## src/rtl/connect_four_pkg.sv

```systemverilog
// Shared types for the connect-four core: piece codes, scan axes with their
// step deltas, and the win-scanner state encoding.
package connect_four_pkg;

    localparam int unsigned PIECE_EMPTY = 0;
    localparam int unsigned PIECE_P1    = 1;
    localparam int unsigned PIECE_P2    = 2;

    typedef enum logic [1:0] {
        AXIS_HORIZ = 2'd0,
        AXIS_VERT  = 2'd1,
        AXIS_DIAG  = 2'd2,
        AXIS_ANTI  = 2'd3
    } axis_t;

    typedef struct packed {
        logic signed [1:0] dr;
        logic signed [1:0] dc;
    } delta_t;

    typedef enum logic [2:0] {
        ST_IDLE      = 3'd0,
        ST_ORIGIN    = 3'd1,
        ST_SCAN_POS  = 3'd2,
        ST_SCAN_NEG  = 3'd3,
        ST_AXIS_EVAL = 3'd4,
        ST_MARK      = 3'd5,
        ST_DONE      = 3'd6
    } state_t;

    // Unit step along an axis; neg selects the opposite direction.
    function automatic delta_t axis_delta(input axis_t axis, input logic neg);
        delta_t d;
        case (axis)
            AXIS_HORIZ: d = '{dr: 2'sd0, dc: 2'sd1};
            AXIS_VERT:  d = '{dr: 2'sd1, dc: 2'sd0};
            AXIS_DIAG:  d = '{dr: 2'sd1, dc: 2'sd1};
            default:    d = '{dr: 2'sd1, dc: -2'sd1};
        endcase
        if (neg) begin
            d.dr = -d.dr;
            d.dc = -d.dc;
        end
        return d;
    endfunction

endpackage

```

## src/rtl/line_win_scanner_cell_stepper.sv

```systemverilog
// Combinational board-coordinate step: coord + signed unit delta, with an
// in-bounds flag computed on the widened signed value before truncation.
module cell_stepper #(
    parameter int unsigned ROWS  = 8,
    parameter int unsigned COLS  = 8,
    parameter int unsigned ROW_W = 3,
    parameter int unsigned COL_W = 3
) (
    input  logic [ROW_W-1:0]  i_row,
    input  logic [COL_W-1:0]  i_col,
    input  logic signed [1:0] i_dr,
    input  logic signed [1:0] i_dc,
    output logic [ROW_W-1:0]  o_row,
    output logic [COL_W-1:0]  o_col,
    output logic              o_in_bounds
);

    logic signed [ROW_W:0] w_row_s;
    logic signed [COL_W:0] w_col_s;

    assign w_row_s = $signed({1'b0, i_row}) + (ROW_W+1)'(i_dr);
    assign w_col_s = $signed({1'b0, i_col}) + (COL_W+1)'(i_dc);

    assign o_in_bounds = !w_row_s[ROW_W] && ($unsigned(w_row_s) < (ROW_W+1)'(ROWS))
                      && !w_col_s[COL_W] && ($unsigned(w_col_s) < (COL_W+1)'(COLS));
    assign o_row = w_row_s[ROW_W-1:0];
    assign o_col = w_col_s[COL_W-1:0];

endmodule

```

## src/rtl/line_win_scanner.sv

```systemverilog
// Connect-four win detector: measures the run through a newly dropped piece on
// four axes (one board read per cycle) and streams the winning run for marking.
module line_win_scanner
    import connect_four_pkg::*;
#(
    parameter int unsigned ROWS    = 8,
    parameter int unsigned COLS    = 8,
    parameter int unsigned WIN_LEN = 4,
    parameter int unsigned PIECE_W = 2,
    parameter int unsigned ROW_W   = (ROWS > 1) ? $clog2(ROWS) : 1,
    parameter int unsigned COL_W   = (COLS > 1) ? $clog2(COLS) : 1
) (
    input  logic               clk,
    input  logic               rst_n,
    input  logic               start,
    input  logic [ROW_W-1:0]   row,
    input  logic [COL_W-1:0]   col,
    output logic               busy,
    output logic [ROW_W-1:0]   read_row,
    output logic [COL_W-1:0]   read_col,
    input  logic [PIECE_W-1:0] data_in,
    output logic               finished_checking,
    output logic [PIECE_W-1:0] winner,
    output logic               w_winning_pieces,
    output logic [ROW_W-1:0]   winning_row,
    output logic [COL_W-1:0]   winning_col
);

    localparam int unsigned CNT_W = (WIN_LEN > 2) ? $clog2(WIN_LEN) : 1;
    localparam int unsigned TOT_W = $clog2(2 * WIN_LEN);
    localparam logic [CNT_W-1:0] CNT_MAX = CNT_W'(WIN_LEN - 1);

    state_t             r_state, w_state_nxt;
    logic               r_busy, w_busy_nxt;
    logic               r_fin, w_fin_nxt;
    logic [PIECE_W-1:0] r_winner, w_winner_nxt;
    logic [PIECE_W-1:0] r_piece, w_piece_nxt;
    axis_t              r_axis, w_axis_nxt;
    logic [CNT_W-1:0]   r_pos, w_pos_nxt, r_neg, w_neg_nxt;
    logic [ROW_W-1:0]   r_rd_row, w_rd_row_nxt, r_mk_row, w_mk_row_nxt;
    logic [COL_W-1:0]   r_rd_col, w_rd_col_nxt, r_mk_col, w_mk_col_nxt;
    logic               r_strb, w_strb_nxt;
    logic [TOT_W-1:0]   r_mk_left, w_mk_left_nxt;

    axis_t            w_axis_sel;
    delta_t           w_dlt_step, w_dlt_op, w_dlt_on, w_dlt_mk;
    logic [ROW_W-1:0] w_rd_nrow, w_op_row, w_on_row, w_mk_nrow, w_start_row, w_mk0_row;
    logic [COL_W-1:0] w_rd_ncol, w_op_col, w_on_col, w_mk_ncol, w_start_col, w_mk0_col;
    logic             w_rd_ok, w_op_ok, w_on_ok, w_mk_ok;
    logic             w_accept, w_coord_ok, w_org_empty, w_match, w_cont, w_win;
    logic [CNT_W-1:0] w_cnt_cur, w_cnt_inc;
    logic [TOT_W-1:0] w_total;

    // Axis whose direction starts are needed this cycle (next axis while evaluating).
    always_comb begin
        case (r_state)
            ST_ORIGIN:    w_axis_sel = AXIS_HORIZ;
            ST_AXIS_EVAL: w_axis_sel = axis_t'(r_axis + 2'd1);
            default:      w_axis_sel = r_axis;
        endcase
    end

    assign w_dlt_step = axis_delta(r_axis, r_state == ST_SCAN_NEG);
    assign w_dlt_op   = axis_delta(w_axis_sel, 1'b0);
    assign w_dlt_on   = axis_delta(w_axis_sel, 1'b1);
    assign w_dlt_mk   = axis_delta(r_axis, 1'b0);

    cell_stepper #(.ROWS(ROWS), .COLS(COLS), .ROW_W(ROW_W), .COL_W(COL_W)) u_step_rd (
        .i_row(r_rd_row), .i_col(r_rd_col), .i_dr(w_dlt_step.dr), .i_dc(w_dlt_step.dc),
        .o_row(w_rd_nrow), .o_col(w_rd_ncol), .o_in_bounds(w_rd_ok)
    );
    cell_stepper #(.ROWS(ROWS), .COLS(COLS), .ROW_W(ROW_W), .COL_W(COL_W)) u_step_op (
        .i_row(row), .i_col(col), .i_dr(w_dlt_op.dr), .i_dc(w_dlt_op.dc),
        .o_row(w_op_row), .o_col(w_op_col), .o_in_bounds(w_op_ok)
    );
    cell_stepper #(.ROWS(ROWS), .COLS(COLS), .ROW_W(ROW_W), .COL_W(COL_W)) u_step_on (
        .i_row(row), .i_col(col), .i_dr(w_dlt_on.dr), .i_dc(w_dlt_on.dc),
        .o_row(w_on_row), .o_col(w_on_col), .o_in_bounds(w_on_ok)
    );
    cell_stepper #(.ROWS(ROWS), .COLS(COLS), .ROW_W(ROW_W), .COL_W(COL_W)) u_step_mk (
        .i_row(r_mk_row), .i_col(r_mk_col), .i_dr(w_dlt_mk.dr), .i_dc(w_dlt_mk.dc),
        .o_row(w_mk_nrow), .o_col(w_mk_ncol), .o_in_bounds(w_mk_ok)
    );

    assign w_accept    = start && !r_fin;
    assign w_coord_ok  = ({1'b0, row} < (ROW_W+1)'(ROWS)) && ({1'b0, col} < (COL_W+1)'(COLS));
    assign w_org_empty = (data_in == PIECE_W'(PIECE_EMPTY));
    assign w_match     = (data_in == r_piece);
    assign w_cnt_cur   = (r_state == ST_SCAN_NEG) ? r_neg : r_pos;
    assign w_cnt_inc   = (w_cnt_cur == CNT_MAX) ? CNT_MAX : w_cnt_cur + CNT_W'(1);
    assign w_cont      = w_match && (w_cnt_inc < CNT_MAX) && w_rd_ok;
    assign w_total     = TOT_W'(r_pos) + TOT_W'(r_neg) + TOT_W'(1);
    assign w_win       = (w_total >= TOT_W'(WIN_LEN));

    // First read of a direction: + start if in bounds, else - start, else hold.
    assign w_start_row = w_op_ok ? w_op_row : (w_on_ok ? w_on_row : r_rd_row);
    assign w_start_col = w_op_ok ? w_op_col : (w_on_ok ? w_on_col : r_rd_col);

    // The - end of the run; positive axis deltas always have dr in {0,+1}.
    assign w_mk0_row = (w_dlt_mk.dr == 2'sd1) ? row - ROW_W'(r_neg) : row;
    assign w_mk0_col = (w_dlt_mk.dc == 2'sd1)  ? col - COL_W'(r_neg) :
                       (w_dlt_mk.dc == -2'sd1) ? col + COL_W'(r_neg) : col;

    always_ff @(posedge clk or negedge rst_n) begin
        if (!rst_n) r_state <= ST_IDLE;
        else        r_state <= w_state_nxt;
    end

    always_comb begin
        w_state_nxt = r_state;
        case (r_state)
            ST_IDLE:      if (w_accept) w_state_nxt = w_coord_ok ? ST_ORIGIN : ST_DONE;
            ST_ORIGIN: begin
                if (w_org_empty) w_state_nxt = ST_DONE;
                else if (w_op_ok) w_state_nxt = ST_SCAN_POS;
                else if (w_on_ok) w_state_nxt = ST_SCAN_NEG;
                else              w_state_nxt = ST_AXIS_EVAL;
            end
            ST_SCAN_POS:  if (!w_cont) w_state_nxt = w_on_ok ? ST_SCAN_NEG : ST_AXIS_EVAL;
            ST_SCAN_NEG:  if (!w_cont) w_state_nxt = ST_AXIS_EVAL;
            ST_AXIS_EVAL: begin
                if (w_win)                    w_state_nxt = ST_MARK;
                else if (r_axis == AXIS_ANTI) w_state_nxt = ST_DONE;
                else if (w_op_ok)             w_state_nxt = ST_SCAN_POS;
                else if (w_on_ok)             w_state_nxt = ST_SCAN_NEG;
                else                          w_state_nxt = ST_AXIS_EVAL;
            end
            ST_MARK:      if (r_mk_left == '0) w_state_nxt = ST_DONE;
            ST_DONE:      w_state_nxt = ST_IDLE;
            default:      w_state_nxt = ST_IDLE;
        endcase
    end

    always_comb begin
        w_busy_nxt    = r_busy;
        w_fin_nxt     = 1'b0;
        w_winner_nxt  = r_winner;
        w_piece_nxt   = r_piece;
        w_axis_nxt    = r_axis;
        w_pos_nxt     = r_pos;
        w_neg_nxt     = r_neg;
        w_rd_row_nxt  = r_rd_row;
        w_rd_col_nxt  = r_rd_col;
        w_strb_nxt    = 1'b0;
        w_mk_row_nxt  = r_mk_row;
        w_mk_col_nxt  = r_mk_col;
        w_mk_left_nxt = r_mk_left;
        case (r_state)
            ST_IDLE: if (w_accept) begin
                w_rd_row_nxt = row;
                w_rd_col_nxt = col;
                w_busy_nxt   = 1'b1;
                w_winner_nxt = '0;
            end
            ST_ORIGIN: begin
                w_piece_nxt = data_in;
                w_axis_nxt  = AXIS_HORIZ;
                w_pos_nxt   = '0;
                w_neg_nxt   = '0;
                if (!w_org_empty) begin
                    w_rd_row_nxt = w_start_row;
                    w_rd_col_nxt = w_start_col;
                end
            end
            ST_SCAN_POS: begin
                if (w_match) w_pos_nxt = w_cnt_inc;
                if (w_cont) begin
                    w_rd_row_nxt = w_rd_nrow;
                    w_rd_col_nxt = w_rd_ncol;
                end else if (w_on_ok) begin
                    w_rd_row_nxt = w_on_row;
                    w_rd_col_nxt = w_on_col;
                end
            end
            ST_SCAN_NEG: begin
                if (w_match) w_neg_nxt = w_cnt_inc;
                if (w_cont) begin
                    w_rd_row_nxt = w_rd_nrow;
                    w_rd_col_nxt = w_rd_ncol;
                end
            end
            ST_AXIS_EVAL: begin
                if (w_win) begin
                    w_winner_nxt  = r_piece;
                    w_strb_nxt    = 1'b1;
                    w_mk_row_nxt  = w_mk0_row;
                    w_mk_col_nxt  = w_mk0_col;
                    w_mk_left_nxt = w_total - TOT_W'(1);
                end else if (r_axis != AXIS_ANTI) begin
                    w_axis_nxt   = w_axis_sel;
                    w_pos_nxt    = '0;
                    w_neg_nxt    = '0;
                    w_rd_row_nxt = w_start_row;
                    w_rd_col_nxt = w_start_col;
                end
            end
            ST_MARK: if (r_mk_left != '0) begin
                w_strb_nxt    = 1'b1;
                w_mk_left_nxt = r_mk_left - TOT_W'(1);
                if (w_mk_ok) begin
                    w_mk_row_nxt = w_mk_nrow;
                    w_mk_col_nxt = w_mk_ncol;
                end
            end
            ST_DONE: begin
                w_fin_nxt  = 1'b1;
                w_busy_nxt = 1'b0;
            end
            default: ;
        endcase
    end

    always_ff @(posedge clk or negedge rst_n) begin
        if (!rst_n) begin
            r_busy    <= 1'b0;
            r_fin     <= 1'b0;
            r_winner  <= '0;
            r_piece   <= '0;
            r_axis    <= AXIS_HORIZ;
            r_pos     <= '0;
            r_neg     <= '0;
            r_rd_row  <= '0;
            r_rd_col  <= '0;
            r_strb    <= 1'b0;
            r_mk_row  <= '0;
            r_mk_col  <= '0;
            r_mk_left <= '0;
        end else begin
            r_busy    <= w_busy_nxt;
            r_fin     <= w_fin_nxt;
            r_winner  <= w_winner_nxt;
            r_piece   <= w_piece_nxt;
            r_axis    <= w_axis_nxt;
            r_pos     <= w_pos_nxt;
            r_neg     <= w_neg_nxt;
            r_rd_row  <= w_rd_row_nxt;
            r_rd_col  <= w_rd_col_nxt;
            r_strb    <= w_strb_nxt;
            r_mk_row  <= w_mk_row_nxt;
            r_mk_col  <= w_mk_col_nxt;
            r_mk_left <= w_mk_left_nxt;
        end
    end

    assign busy              = r_busy;
    assign read_row          = r_rd_row;
    assign read_col          = r_rd_col;
    assign finished_checking = r_fin;
    assign winner            = r_winner;
    assign w_winning_pieces  = r_strb;
    assign winning_row       = r_mk_row;
    assign winning_col       = r_mk_col;

endmodule
```

## config.mk

```make
export PLATFORM = asap7
export DESIGN_NAME = line_win_scanner
export DESIGN_NICKNAME = d
export VERILOG_FILES = /design/src/rtl/connect_four_pkg.sv /design/src/rtl/line_win_scanner_cell_stepper.sv /design/src/rtl/line_win_scanner.sv
export SDC_FILE = /design/constraint.sdc
export NUM_CORES = 1
export LEC_CHECK = 0
export CORE_ASPECT_RATIO = 0.9
export CORE_UTILIZATION = 45
export CORNER = TC
export DETAILED_ROUTE_END_ITERATION = 16
export DONT_BUFFER_PORTS = 1
export GPL_TIMING_DRIVEN = 0
export PLACE_DENSITY = 0.72
export SYNTH_ARGS = -nofsm -noshare
export SYNTH_HDL_FRONTEND = slang
export SYNTH_SLANG_ARGS = --single-unit
export TNS_END_PERCENT = 30
```

## constraint.sdc

```tcl
# times in ps, capacitances in fF
create_clock -name clk -period 540 [get_ports clk]
set_clock_uncertainty 10 [all_clocks]
set_input_delay 108 -clock clk [delete_from_list [all_inputs] [get_ports clk]]
set_output_delay 108 -clock clk [all_outputs]
set_load 2 [all_outputs]
```

==> results of run 1 <==
routing by layer:
metal / vias to the layer above / routed length [microns] / GRT usage [%] / share of wire, %
M7: - / 0 / 0 / 0
M6: 0 / 0 / 0 / 0
M5: 0 / 24 / 1.47 / 2.3
M4: 24 / 129 / 2.47 / 12
M3: 258 / 494 / 16.7 / 46
M2: 2096 / 416 / 21.1 / 39
M1: 1392 / - / - / -
power breakdown:
part	switching, mW	internal [mW]	total, mW
clock	0.0261	0.0299	0.0560
sequential	0.0323	0.109	0.141
combinational	0.339	0.332	0.671
cells in the mapped netlist (2+ instances only):
master,count,share of area (%)
AND2x2,20,3.7
AND2x4,2,0.62
AND3x1,24,4.4
AND4x1,4,0.86
AO21x1,40,7.4
AO221x1,7,2.2
AO22x1,4,1.1
AO32x1,4,0.99
AOI21x1,3,0.74
AOI221x1,2,0.86
AOI22x1,5,1.5
BUFx2,11,1.7
BUFx3,3,0.56
BUFx6f,5,1.5
DFFASRHQNx1,31,25
FAx1,10,4.3
INVx1,35,3.2
INVx2,2,0.25
INVx3,2,0.31
NAND2x1,36,6.7
NOR2x1,10,1.9
OA211x2,8,2.0
OA21x2,31,6.7
OAI21x1,14,3.5
OAI22x1,5,1.5
OR2x2,11,2.0
OR3x1,16,3.0
OR4x1,8,1.7
XNOR2x2,14,4.8
XOR2x2,5,1.7
placed cells by master (no fill, tap or decap), types with 10 or more instances in the layout:
cell type     n
OAI21x1      14
AND2x2       19
NAND2x1      36
FAx1         10
XNOR2x2      14
AND3x1       24
OR3x1        16
TIEHIx1      31
AO21x1       40
OA21x2       31
DFFASRHQNx1  31
BUFx3        15
BUFx2        10
INVx1        34
NOR2x1       10
OR2x2        10
what timing repair did:
action | 4_1_cts | 5_1_grt
endpoints found under the setup margin | 4 | 4
setup buffers | 1 | 14
pin swaps | 0 | 12
gates resized for setup | 0 | 10
final cells by class:
| type | instances | area [sq um] |
|---|---|---|
| clock inverter | 1 | 0.0875 |
| clock buffer | 7 | 0.860 |
| fill | 565 | 48.4 |
| tap | 70 | 2.04 |
| timing repair buffer | 15 | 1.43 |
| multi-input combinational | 291 | 31.8 |
| inverter | 40 | 1.94 |
| tie | 31 | 1.36 |
| buffer | 19 | 1.90 |
| sequential | 31 | 11.8 |
critical path, delay by kind of cell (launching register included):
kind	cells	cell delay, ps
and+or+nand+nor	4	121
AOI/OAI and AO/OA	5	130
adders and majority gates	2	84
DFF	1	63
buffers and inverters	5	98
flip-flops by register name, summed over array words and instances (netlist names):
| register | count |
|---|---|
| r_neg | 2 |
| r_mk_left | 3 |
| r_axis | 2 |
| winning_col | 3 |
| busy | 1 |
| r_pos | 2 |
| r_piece | 2 |
| r_state | 3 |
| read_col | 3 |
| winner | 2 |
| finished_checking | 1 |
| read_row | 3 |
| w_winning_pieces | 1 |
| winning_row | 3 |
through the flow:
step	hold slack (ps)	worst slack, ps	cells
final	15.8	9.08	505
after global routing	13.1	-5.00	505
after CTS	15.6	1.21	492
after detailed placement	47.9	-7.30	483
after global placement	47.3	-2.02	483
after floorplan	44.8	25.7	413
logic make-up (layout without fill, tap and decap cells):
family / Yosys count / in the layout / synth area share, %
adders and majority gates: 10 / 10 / 4.32
AOI/OAI and AO/OA: 128 / 128 / 30.2
buffers and inverters: 60 / 82 / 8.02
xor gates and xnor gates: 19 / 19 / 6.45
and+or+nand+nor: 134 / 134 / 26.0
other: 1 / 31 / 0.0925
DFF: 31 / 31 / 24.9
worst paths after layout:
check,from,end,slack [ps],cells past startpoint
min reg2reg,winner[0]$_DFFE_PN0P_,winner[0]$_DFFE_PN0P_,47,1
max,r_axis[0]$_DFFE_PN0P_,read_col[0]$_DFFE_PN0P_,9,16
min in group clk,data_in[0],r_piece[0]$_DFFE_PN0P_,45,1
max in group asynchronous,rst_n,r_axis[1]$_DFFE_PN0P_,489,0
min,rst_n,winning_row[2]$_DFFE_PN0P_,16,0
max reg2reg,r_axis[0]$_DFFE_PN0P_,read_col[0]$_DFFE_PN0P_,9,16
==> run metrics, run 1 <==
status completed; YS warnings 1; setup TNS 0 ps; Leak 39.6 nW; share of layout cells above drive strength 1 33.6%; drt first pass iters 4; final antenna-violating net count 0; hold buffer count at CTS 0; Longest Clk Path Bufs 2; sequential fraction of the synthesis area 24.9%; Final Hold Vio Count 0; fraction of registers with async set/reset 100%; max-slew violation count 0; ys flop type DFFASRHQNx1; Clk Latency, worst-skew pair 55 ps; Worst IR Drop VDD 0.00521 V; fin area 53.2 sq um; IO buf count 0; Total Power 868 uW; Synth cell types 41; critical path cell sequence BUFx6f -> BUFx6f -> INVx2 -> BUFx4f -> NAND2x1 -> AND2x2 -> FAx1 -> FAx1 -> OR3x1 -> AO21x1 -> AND5x2 -> BUFx6f -> AO21x1 -> OA211x2 -> OA211x2 -> OAI22x1; crit path DAT 557 ps; Crit path top cell by count BUFx6f; Root Buffer BUFx4; die area roughly 150 sq um; Synth Instances 383; gpl congestion 0.619; grt total ovfl 0; CP startpoint kind flop; area post-placement around 50 sq um; average size of a mapped cell 0.123 sq um; final core utilization 52.4%; clock tree sinks 31; htree depth 2; RSZ-0062 raised after global routing yes; initial DRC count 109; Final Cycle Share 98.3%; min cycle time layout 531 ps; maxcap violations 0; PwrDens 16300 mW/mm^2; synthesized flop and latch total 31; Avg WL per Cell 2.11 microns; # diodes 0; routed vias/inst 7.47; Worst-path clk slew 22 ps; Top-Level Pins 28; pin count of the biggest net entering global routing 32; worst setup path category flop to flop; Critical Path Sink Type flop; CTS tree done; Final Setup Violations 0; Initial Util ~47%; Row Count 35; CTS buffer count 5; Die H 11.7 microns; first-pass GRT wire length 1680 microns; Area growth syn-to-layout 12.5%; relative slew slack 71.9%; critical path's largest stage delay 63 ps; core area approximately 100 sq um; All-Layer GR Usage 8.59%; Tightest Pin Transition 89.9 ps; final wirelength 1070 microns; worst hold path class input port to async pin; Die Wd approximately 13 microns; DRC violations left 0; fmax between 1.5 and 2 GHz; peak fanout along the critical path 10; Nets roughly 460; vias in the first global route about 3300; post-synth design cell area 47.3 sq um; Crit path required time 566 ps; CP max stage cell DFFASRHQNx1; Final HPWL DP approximately 830 microns; vias post-DR 3770
Power figures use the tool's default switching activity.
==> run 2: changes to the inputs <==
- SYNTH_HIERARCHICAL: unset -> 1
- SYNTH_MINIMUM_KEEP_SIZE: unset -> 0
==> run 2 against run 1 <==
  * Sequential share of layout area down 0.95 points
  * Cell count increased by 4.4%
  * Critical path type unchanged
  * Flip-flop and latch count is the same
  * Register-to-register slack gained 22 ps
  * First-iteration DRC count rose by 46%
  * Setup slack better by 22 ps
  * Final area grew 4.5%
==> run metrics, run 2 <==
status completed (unchanged); Final Hold Vio Count 0 (unchanged); RSZ-0062 raised after global routing no (was yes); synth top area cells DFFASRHQNx1 (23%), AO21x1 (8.9%), XNOR2x2 (7.5%) (was DFFASRHQNx1 (25%), AO21x1 (7.4%), OA21x2 (6.7%)); vias post-DR 3947 (was 3770); Seq pwr share 15.5% (was 16.3%); Clk network pwr share 6.2% (was 6.5%); Worst IR Drop VDD 0.00645 V (was 0.00521 V); routed vias/inst 7.49 (was 7.47); wl on M2 398 microns (was 416 microns); Synth cell types 41 (unchanged); # diodes 0 (unchanged); final wirelength 1100 microns (was 1070 microns); share of layout cells above drive strength 1 32.7% (was 33.6%); Final HPWL DP 845 microns (was 827 microns); commonest non-fill, non-tap cells in the layout INVx1 (62), AO21x1 (52), DFFASRHQNx1 (31), TIEHIx1 (31), XNOR2x2 (24) (was AO21x1 (40), NAND2x1 (36), INVx1 (34)); Area growth syn-to-layout 8.85% (was 12.5%); Total Power 852 uW (was 868 uW); PwrDens 15300 mW/mm^2 (was 16300 mW/mm^2); IO buf count 0 (unchanged); fraction of registers with async set/reset 100% (unchanged); Final Cycle Share 94.2% (was 98.3%); fmax 1.96 GHz (was 1.88 GHz); Tightest Pin Transition 120 ps (was 89.9 ps); Initial Util 45.7% (was 46.5%); CTS buffer count 5 (unchanged); Clk Latency, worst-skew pair 56 ps (was 55 ps); Final Setup Violations 0 (unchanged); Critical Path Sink Type flop (unchanged); Post-synth top cells INVx1 (62), AO21x1 (52), DFFASRHQNx1 (31), XNOR2x2 (24), BUFx2 (19) (was AO21x1 (40), NAND2x1 (36), INVx1 (35), DFFASRHQNx1 (31), OA21x2 (31)); crit path DAT 540 ps (was 557 ps); CP startpoint kind flop (unchanged); synthesized flop and latch total 31 (unchanged); first-pass GRT wire length 1730 microns (was 1680 microns); Avg WL per Cell 2.09 microns (was 2.11 microns); maxcap violations 0 (unchanged); Comb pwr share 78.3% (was 77.3%); Non-Filler Instances 527 (was 505); Die Wd 13.2 microns (was 12.8 microns); Top-Level Pins 28 (unchanged); die area 160 sq um (was 150 sq um); average size of a mapped cell 0.124 sq um (was 0.123 sq um); worst r2r src r_state[0]$_DFFE_PN0P_ (was r_axis[0]$_DFFE_PN0P_); R2R setup slack 31 ps (was 9 ps); hold_ws 16.6 ps (was 15.8 ps); Switching Share 45.0% (was 45.8%); most common cell after layout, fill and taps aside INVx1 (was AO21x1); most frequent cell after synthesis INVx1 (was AO21x1); Leak 39.3 nW (was 39.6 nW); M3 Wirelength 534 microns (was 494 microns); Root Buffer BUFx4 (unchanged); r2r endpoint r_state[1]$_DFFE_PN0P_ (was read_col[0]$_DFFE_PN0P_); gpl congestion 0.596 (was 0.619); peak fanout along the critical path 17 (was 10); worst setup path category flop to flop (unchanged); initial DRC count 159 (was 109); switching pwr 384 uW (was 397 uW); Worst-path clk slew 22 ps (about the same); max-slew violation count 0 (unchanged); drt first pass iters 4 (unchanged); Nets 473 (was 455); Row Count 37 (was 35); Longest Clk Path Bufs 2 (unchanged); Yosys top cell area share 23.0% (was 24.9%); All-Layer GR Usage 8.26% (was 8.59%); grt total ovfl 0 (unchanged); min cycle time layout 509 ps (was 531 ps); dpl ws -23.8 ps (was -7.30 ps); Worst Setup Slack, final 31.1 ps (was 9.08 ps); sequential fraction of the synthesis area 23.0% (was 24.9%); setup TNS 0 ps (unchanged); Cells after DPL 520 (was 483); core area 112 sq um (was 102 sq um); CTS tree done (unchanged); pin count of the biggest net entering global routing 32 (unchanged); worst hold path class input port to async pin (unchanged); total internal power 468 uW (was 470 uW); htree depth 2 (unchanged); final antenna-violating net count 0 (unchanged); vias in the first global route 3506 (was 3329); clock tree sinks 31 (unchanged); YS warnings 36 (was 1); Die H 12.1 microns (was 11.7 microns); relative slew slack 62.4% (was 71.9%); Reg2Reg Depth 15 (was 16); ys flop type DFFASRHQNx1 (unchanged); DRC violations left 0 (unchanged); area leader, netlist DFFASRHQNx1 (unchanged); M4 routed WL 139 microns (was 129 microns); Crit path required time 571 ps (was 566 ps); post-synth design cell area 51.0 sq um (was 47.3 sq um); Synth Instances 413 (was 383)
[run 2: how the worst max path moves through the flow]
stage | slack [ps] | depth (start not counted) | startpoint | endpoint
after global routing | 18 | 14 | r_state[0]$_DFFE_PN0P_ | read_row[1]$_DFFE_PN0P_
final | 31 | 15 | r_state[0]$_DFFE_PN0P_ | r_state[1]$_DFFE_PN0P_
after detailed placement | -24 | 15 | r_state[0]$_DFFE_PN0P_ | read_row[0]$_DFFE_PN0P_
after CTS | 2 | 16 | r_state[0]$_DFFE_PN0P_ | r_state[1]$_DFFE_PN0P_
after floorplan | 14 | 15 | r_state[0]$_DFFE_PN0P_ | read_col[0]$_DFFE_PN0P_
after global placement | -22 | 15 | r_state[0]$_DFFE_PN0P_ | read_row[0]$_DFFE_PN0P_
[run 2: area by class of cell]
class	count	area, sq um
tie cells	35	1.53
inverters	63	2.83
flip-flops and latches	31	11.8
plain buffers	20	1.68
well taps	74	2.16
multi-input cells	295	34.7
repair buffers	1	0.0875
fillers	590	56.1
clock buffers	7	0.787
clock inverters	1	0.0875
[run 2: logic make-up (layout without fill, tap and decap cells)]
family,after synthesis,after routing,share of synthesized area [%]
xor+xnor,35,35,11.0
compound gates,127,127,28.9
flops,31,31,23.0
buf+inv,85,92,9.11
fa+ha+maj,11,11,4.26
other cells,2,35,0.171
simple gates,122,122,23.6
[run 2: per-stage QoR]
stage               instance area, sq um  utilization [%]
global placement                    54.6             48.9
floorplan                           52.5                -
CTS                                 55.5             49.7
global route                        55.6             49.8
finish                              55.6             49.8
detailed placement                  54.6             48.9
[run 2: repair_timing]
action	CTS	global route
endpoints found under the setup margin	7	7
hold buffers	0	0
setup buffers	1	0
gates resized for setup	0	1
pin swaps	0	0
[run 2: worst max-delay path, stage by stage, from the launching register on]
cell and delay, ps:
DFFASRHQNx1 64, BUFx2 38, XOR2x2 36, AND2x2 30, OA21x2 29, BUFx2 27, OR2x2 34, AND2x4 25
AND4x1 18, INVx1 9, AND3x4 44, NOR2x1 28, OR3x1 35, AOI22x1 15, OA211x2 28, AO21x1 19
[run 2: per-layer routing]
layer  vias to the layer above  part of all wire, %  global-route usage, %
M1                        1455                    -                      -
M2                        2138                   36                   20.0
M3                         318                   48                   16.5
M4                          36                   13                   2.27
M5                           0                  2.6                   1.54
M6                           0                    0                      0
M7                           -                    0                      0
[run 2: power groups by stage]
stage	Clock, mW	Sequential (mW)	Combinational, mW
final	0.0529	0.132	0.667
after global placement	0	0.134	0.655
after floorplan	0	0.132	0.599
after global routing	0.0557	0.134	0.695
after detailed placement	0	0.135	0.660
after CTS	0.0533	0.132	0.664
==> run 3: changes to the inputs <==
- ABC_AREA: unset -> 1
==> run 3 against run 2 <==
  * Area after synthesis up 13%
  * Global-route usage down 0.59 points
  * Highest routed layer unchanged
  * Via count up 1.2%
  * Die area up 11%
  * Fmax down 1.3%
  * Hold slack better by 0.29 ps
  * Clock-buffer cell count up 1
  * Critical path type unchanged
  * Routed wire length down 3.5%
  * Flip-flop and latch count unchanged
  * Register-to-register slack worse by 7 ps
==> run metrics, run 3 <==
# diodes 0 (unchanged); status completed (unchanged); drt first pass iters 2 (was 4); htree depth 2 (unchanged); YS warnings 36 (unchanged); Yosys top cell area share 20.4% (was 23.0%); Tightest Pin Transition 127 ps (was 120 ps); Clk Latency, worst-skew pair 55 ps (was 56 ps); fin area 63.5 sq um (was 55.6 sq um); Synth cell types 36 (was 41); CP max stage cell DFFASRHQNx1 (unchanged); crit path DAT 543 ps (was 540 ps); routed vias/inst 6.31 (was 7.49); Avg WL per Cell 1.68 microns (was 2.09 microns); area leader, netlist DFFASRHQNx1 (unchanged); vias in the first global route 3823 (was 3506); initial DRC count 20 (was 159); Final Cycle Share 95.5% (was 94.2%); Synth Instances 502 (was 413); fmax 1.94 GHz (was 1.96 GHz); RSZ-0062 raised after global routing no (unchanged); Post-synth top cells INVx1 (73), NAND2x1 (70), NOR2x1 (69), OAI21x1 (47), AOI21x1 (39) (was INVx1 (62), AO21x1 (52), DFFASRHQNx1 (31), XNOR2x2 (24), BUFx2 (19)); Worst-path clk slew 19 ps (was 22 ps); Die H 12.7 microns (was 12.1 microns); max-slew violation count 0 (unchanged); PwrDens 14100 mW/mm^2 (was 15300 mW/mm^2); critical path cell sequence BUFx12f -> INVx3 -> NAND3x2 -> NAND2x1 -> BUFx4f -> INVx1 -> AO21x2 -> NAND2x2 -> AOI21x1 -> NAND2x1 -> OAI21x1 -> NOR2x2 -> BUFx4f -> NAND2x1 -> OA21x2 -> NOR2x1 -> OAI21x1 -> NAND2x1 -> NOR2x1 -> AOI21x1 (was BUFx2 -> XOR2x2 -> AND2x2 -> OA21x2 -> BUFx2 -> OR2x2 -> AND2x4 -> AND4x1 -> INVx1 -> AND3x4 -> NOR2x1 -> OR3x1 -> AOI22x1 -> OA211x2 -> AO21x1); Total Power 894 uW (was 852 uW); commonest non-fill, non-tap cells in the layout INVx1 (72), NAND2x1 (69), NOR2x1 (69), OAI21x1 (47), AOI21x1 (39) (was INVx1 (62), AO21x1 (52), DFFASRHQNx1 (31), TIEHIx1 (31), XNOR2x2 (24)); ys flop type DFFASRHQNx1 (unchanged); sequential fraction of the synthesis area 20.4% (was 23.0%); gpl congestion 0.566 (was 0.596); CP Buf/Inv Count 5 (was 3); Critical Path Sink Type flop (unchanged); Nets 575 (was 473); area post-placement 61.4 sq um (was 54.6 sq um); grt total ovfl 0 (unchanged); share of layout cells above drive strength 1 20.2% (was 32.7%); Die Wd 13.9 microns (was 13.2 microns); dpl ws -47.9 ps (was -23.8 ps); min cycle time layout 515 ps (was 509 ps); R2R setup slack 25 ps (was 31 ps); vias post-DR 3994 (was 3947); Final Setup Violations 0 (unchanged); CTS tree done (unchanged); post-synth design cell area 57.5 sq um (was 51.0 sq um); Leak 45.3 nW (was 39.3 nW); Final HPWL DP 863 microns (was 845 microns); average size of a mapped cell 0.115 sq um (was 0.124 sq um); setup TNS 0 ps (unchanged); cell family with the largest share of critical-path delay simple AND/OR/NAND/NOR gates (unchanged); clock tree sinks 31 (unchanged); maxcap violations 0 (unchanged); IO buf count 0 (unchanged); die area 177 sq um (was 160 sq um); pin count of the biggest net entering global routing 32 (unchanged); relative slew slack 60.2% (was 62.4%); most common cell after layout, fill and taps aside INVx1 (unchanged); Reg2Reg Depth 20 (was 15); Root Buffer BUFx4 (unchanged); M3 Wirelength 524 microns (was 534 microns); core area 125 sq um (was 112 sq um); Crit path top cell by count NAND2x1 (was BUFx2); CP startpoint kind flop (unchanged); DRC violations left 0 (unchanged); r2r endpoint read_col[1]$_DFFE_PN0P_ (was r_state[1]$_DFFE_PN0P_); Worst IR Drop VDD 0.00328 V (was 0.00645 V); Crit path required time 567 ps (was 571 ps); CTS buffer count 5 (unchanged); synthesized flop and latch total 31 (unchanged); peak fanout along the critical path 10 (was 17); synth top area cells DFFASRHQNx1 (20%), NAND2x1 (11%), NOR2x1 (10%) (was DFFASRHQNx1 (23%), AO21x1 (8.9%), XNOR2x2 (7.5%)); wl on M2 419 microns (was 398 microns); most frequent cell after synthesis INVx1 (unchanged); fraction of registers with async set/reset 100% (unchanged); Initial Util 46.0% (was 45.7%); Top-Level Pins 28 (unchanged); final core utilization 50.8% (was 49.8%); Longest Clk Path Bufs 2 (unchanged); worst r2r src r_state[2]$_DFFE_PN0P_ (was r_state[0]$_DFFE_PN0P_); critical path's largest stage delay 69 ps (was 64 ps); final antenna-violating net count 0 (unchanged); worst setup path category flop to flop (unchanged); worst hold path class input port to async pin (unchanged); first-pass GRT wire length 1790 microns (was 1730 microns); Worst Setup Slack, final 24.5 ps (was 31.1 ps); Final Hold Vio Count 0 (unchanged); All-Layer GR Usage 7.67% (was 8.26%); M4 routed WL 98 microns (was 139 microns); Area growth syn-to-layout 10.4% (was 8.85%); Row Count 39 (was 37); final wirelength 1060 microns (was 1100 microns)
## run 3: power by group
part | internal [mW] | switching [mW] | leakage (nW)
clock | 0.0280 | 0.0234 | 1.04
combinational | 0.280 | 0.440 | 39.2
sequential | 0.103 | 0.0190 | 5.06
## run 3: how the worst max path moves through the flow
stage                      startpoint                       to  slack (ps)  depth (start not counted)
6_report       r_state[2]$_DFFE_PN0P_  read_col[1]$_DFFE_PN0P_          25                         20
5_1_grt        r_state[2]$_DFFE_PN0P_  read_row[2]$_DFFE_PN0P_           2                         20
4_1_cts        r_state[2]$_DFFE_PN0P_  read_col[1]$_DFFE_PN0P_           7                         20
3_5_place_dp   r_state[0]$_DFFE_PN0P_  read_col[1]$_DFFE_PN0P_         -48                         18
3_3_place_gp   r_state[0]$_DFFE_PN0P_  read_col[1]$_DFFE_PN0P_         -41                         18
2_1_floorplan  r_state[0]$_DFFE_PN0P_  read_row[2]$_DFFE_PN0P_           6                         18
## run 3: metal layers
metal | track usage (%) | share of wire, % | vias to the layer above
M4 | 2.60 | 9.2 | 22
M5 | 1.41 | 1.9 | 0
M7 | 0 | 0 | -
M3 | 15.4 | 49 | 160
M1 | - | - | 1604
M6 | 0 | 0 | 0
M2 | 18.0 | 39 | 2208
## run 3: layout make-up
type / count / area [sq um]
Sequential cell: 31 / 11.8
Tap cell: 78 / 2.27
Fill cell: 689 / 61.6
Tie cell: 37 / 1.62
Buffer: 14 / 1.55
Clock buffer: 8 / 0.860
Multi-Input combinational cell: 362 / 40.1
Inverter: 93 / 4.51
Timing Repair Buffer: 10 / 0.875
## run 3: metrics by stage
step	cells	hold slack (ps)
2_1_floorplan	537	44.7
3_3_place_gp	615	46.3
3_5_place_dp	615	47.0
4_1_cts	624	15.3
5_1_grt	633	12.7
6_report	633	16.9
## run 3: cell families after synthesis
group           count (synthesis)  share of synthesized area (%)
buf+inv                       107                           10.4
other cells                     2                          0.152
compound gates                123                           24.1
fa+ha+maj                      10                           3.55
flops                          31                           20.4
simple gates                  205                           34.6
xor+xnor                       24                           6.89
## run 3: timing repair
item	CTS	global route
setup buffers	1	9
endpoints found under the setup margin	8	6
resized for setup	6	3
pin swaps	0	2
hold buffers	0	0
cloned	0	0
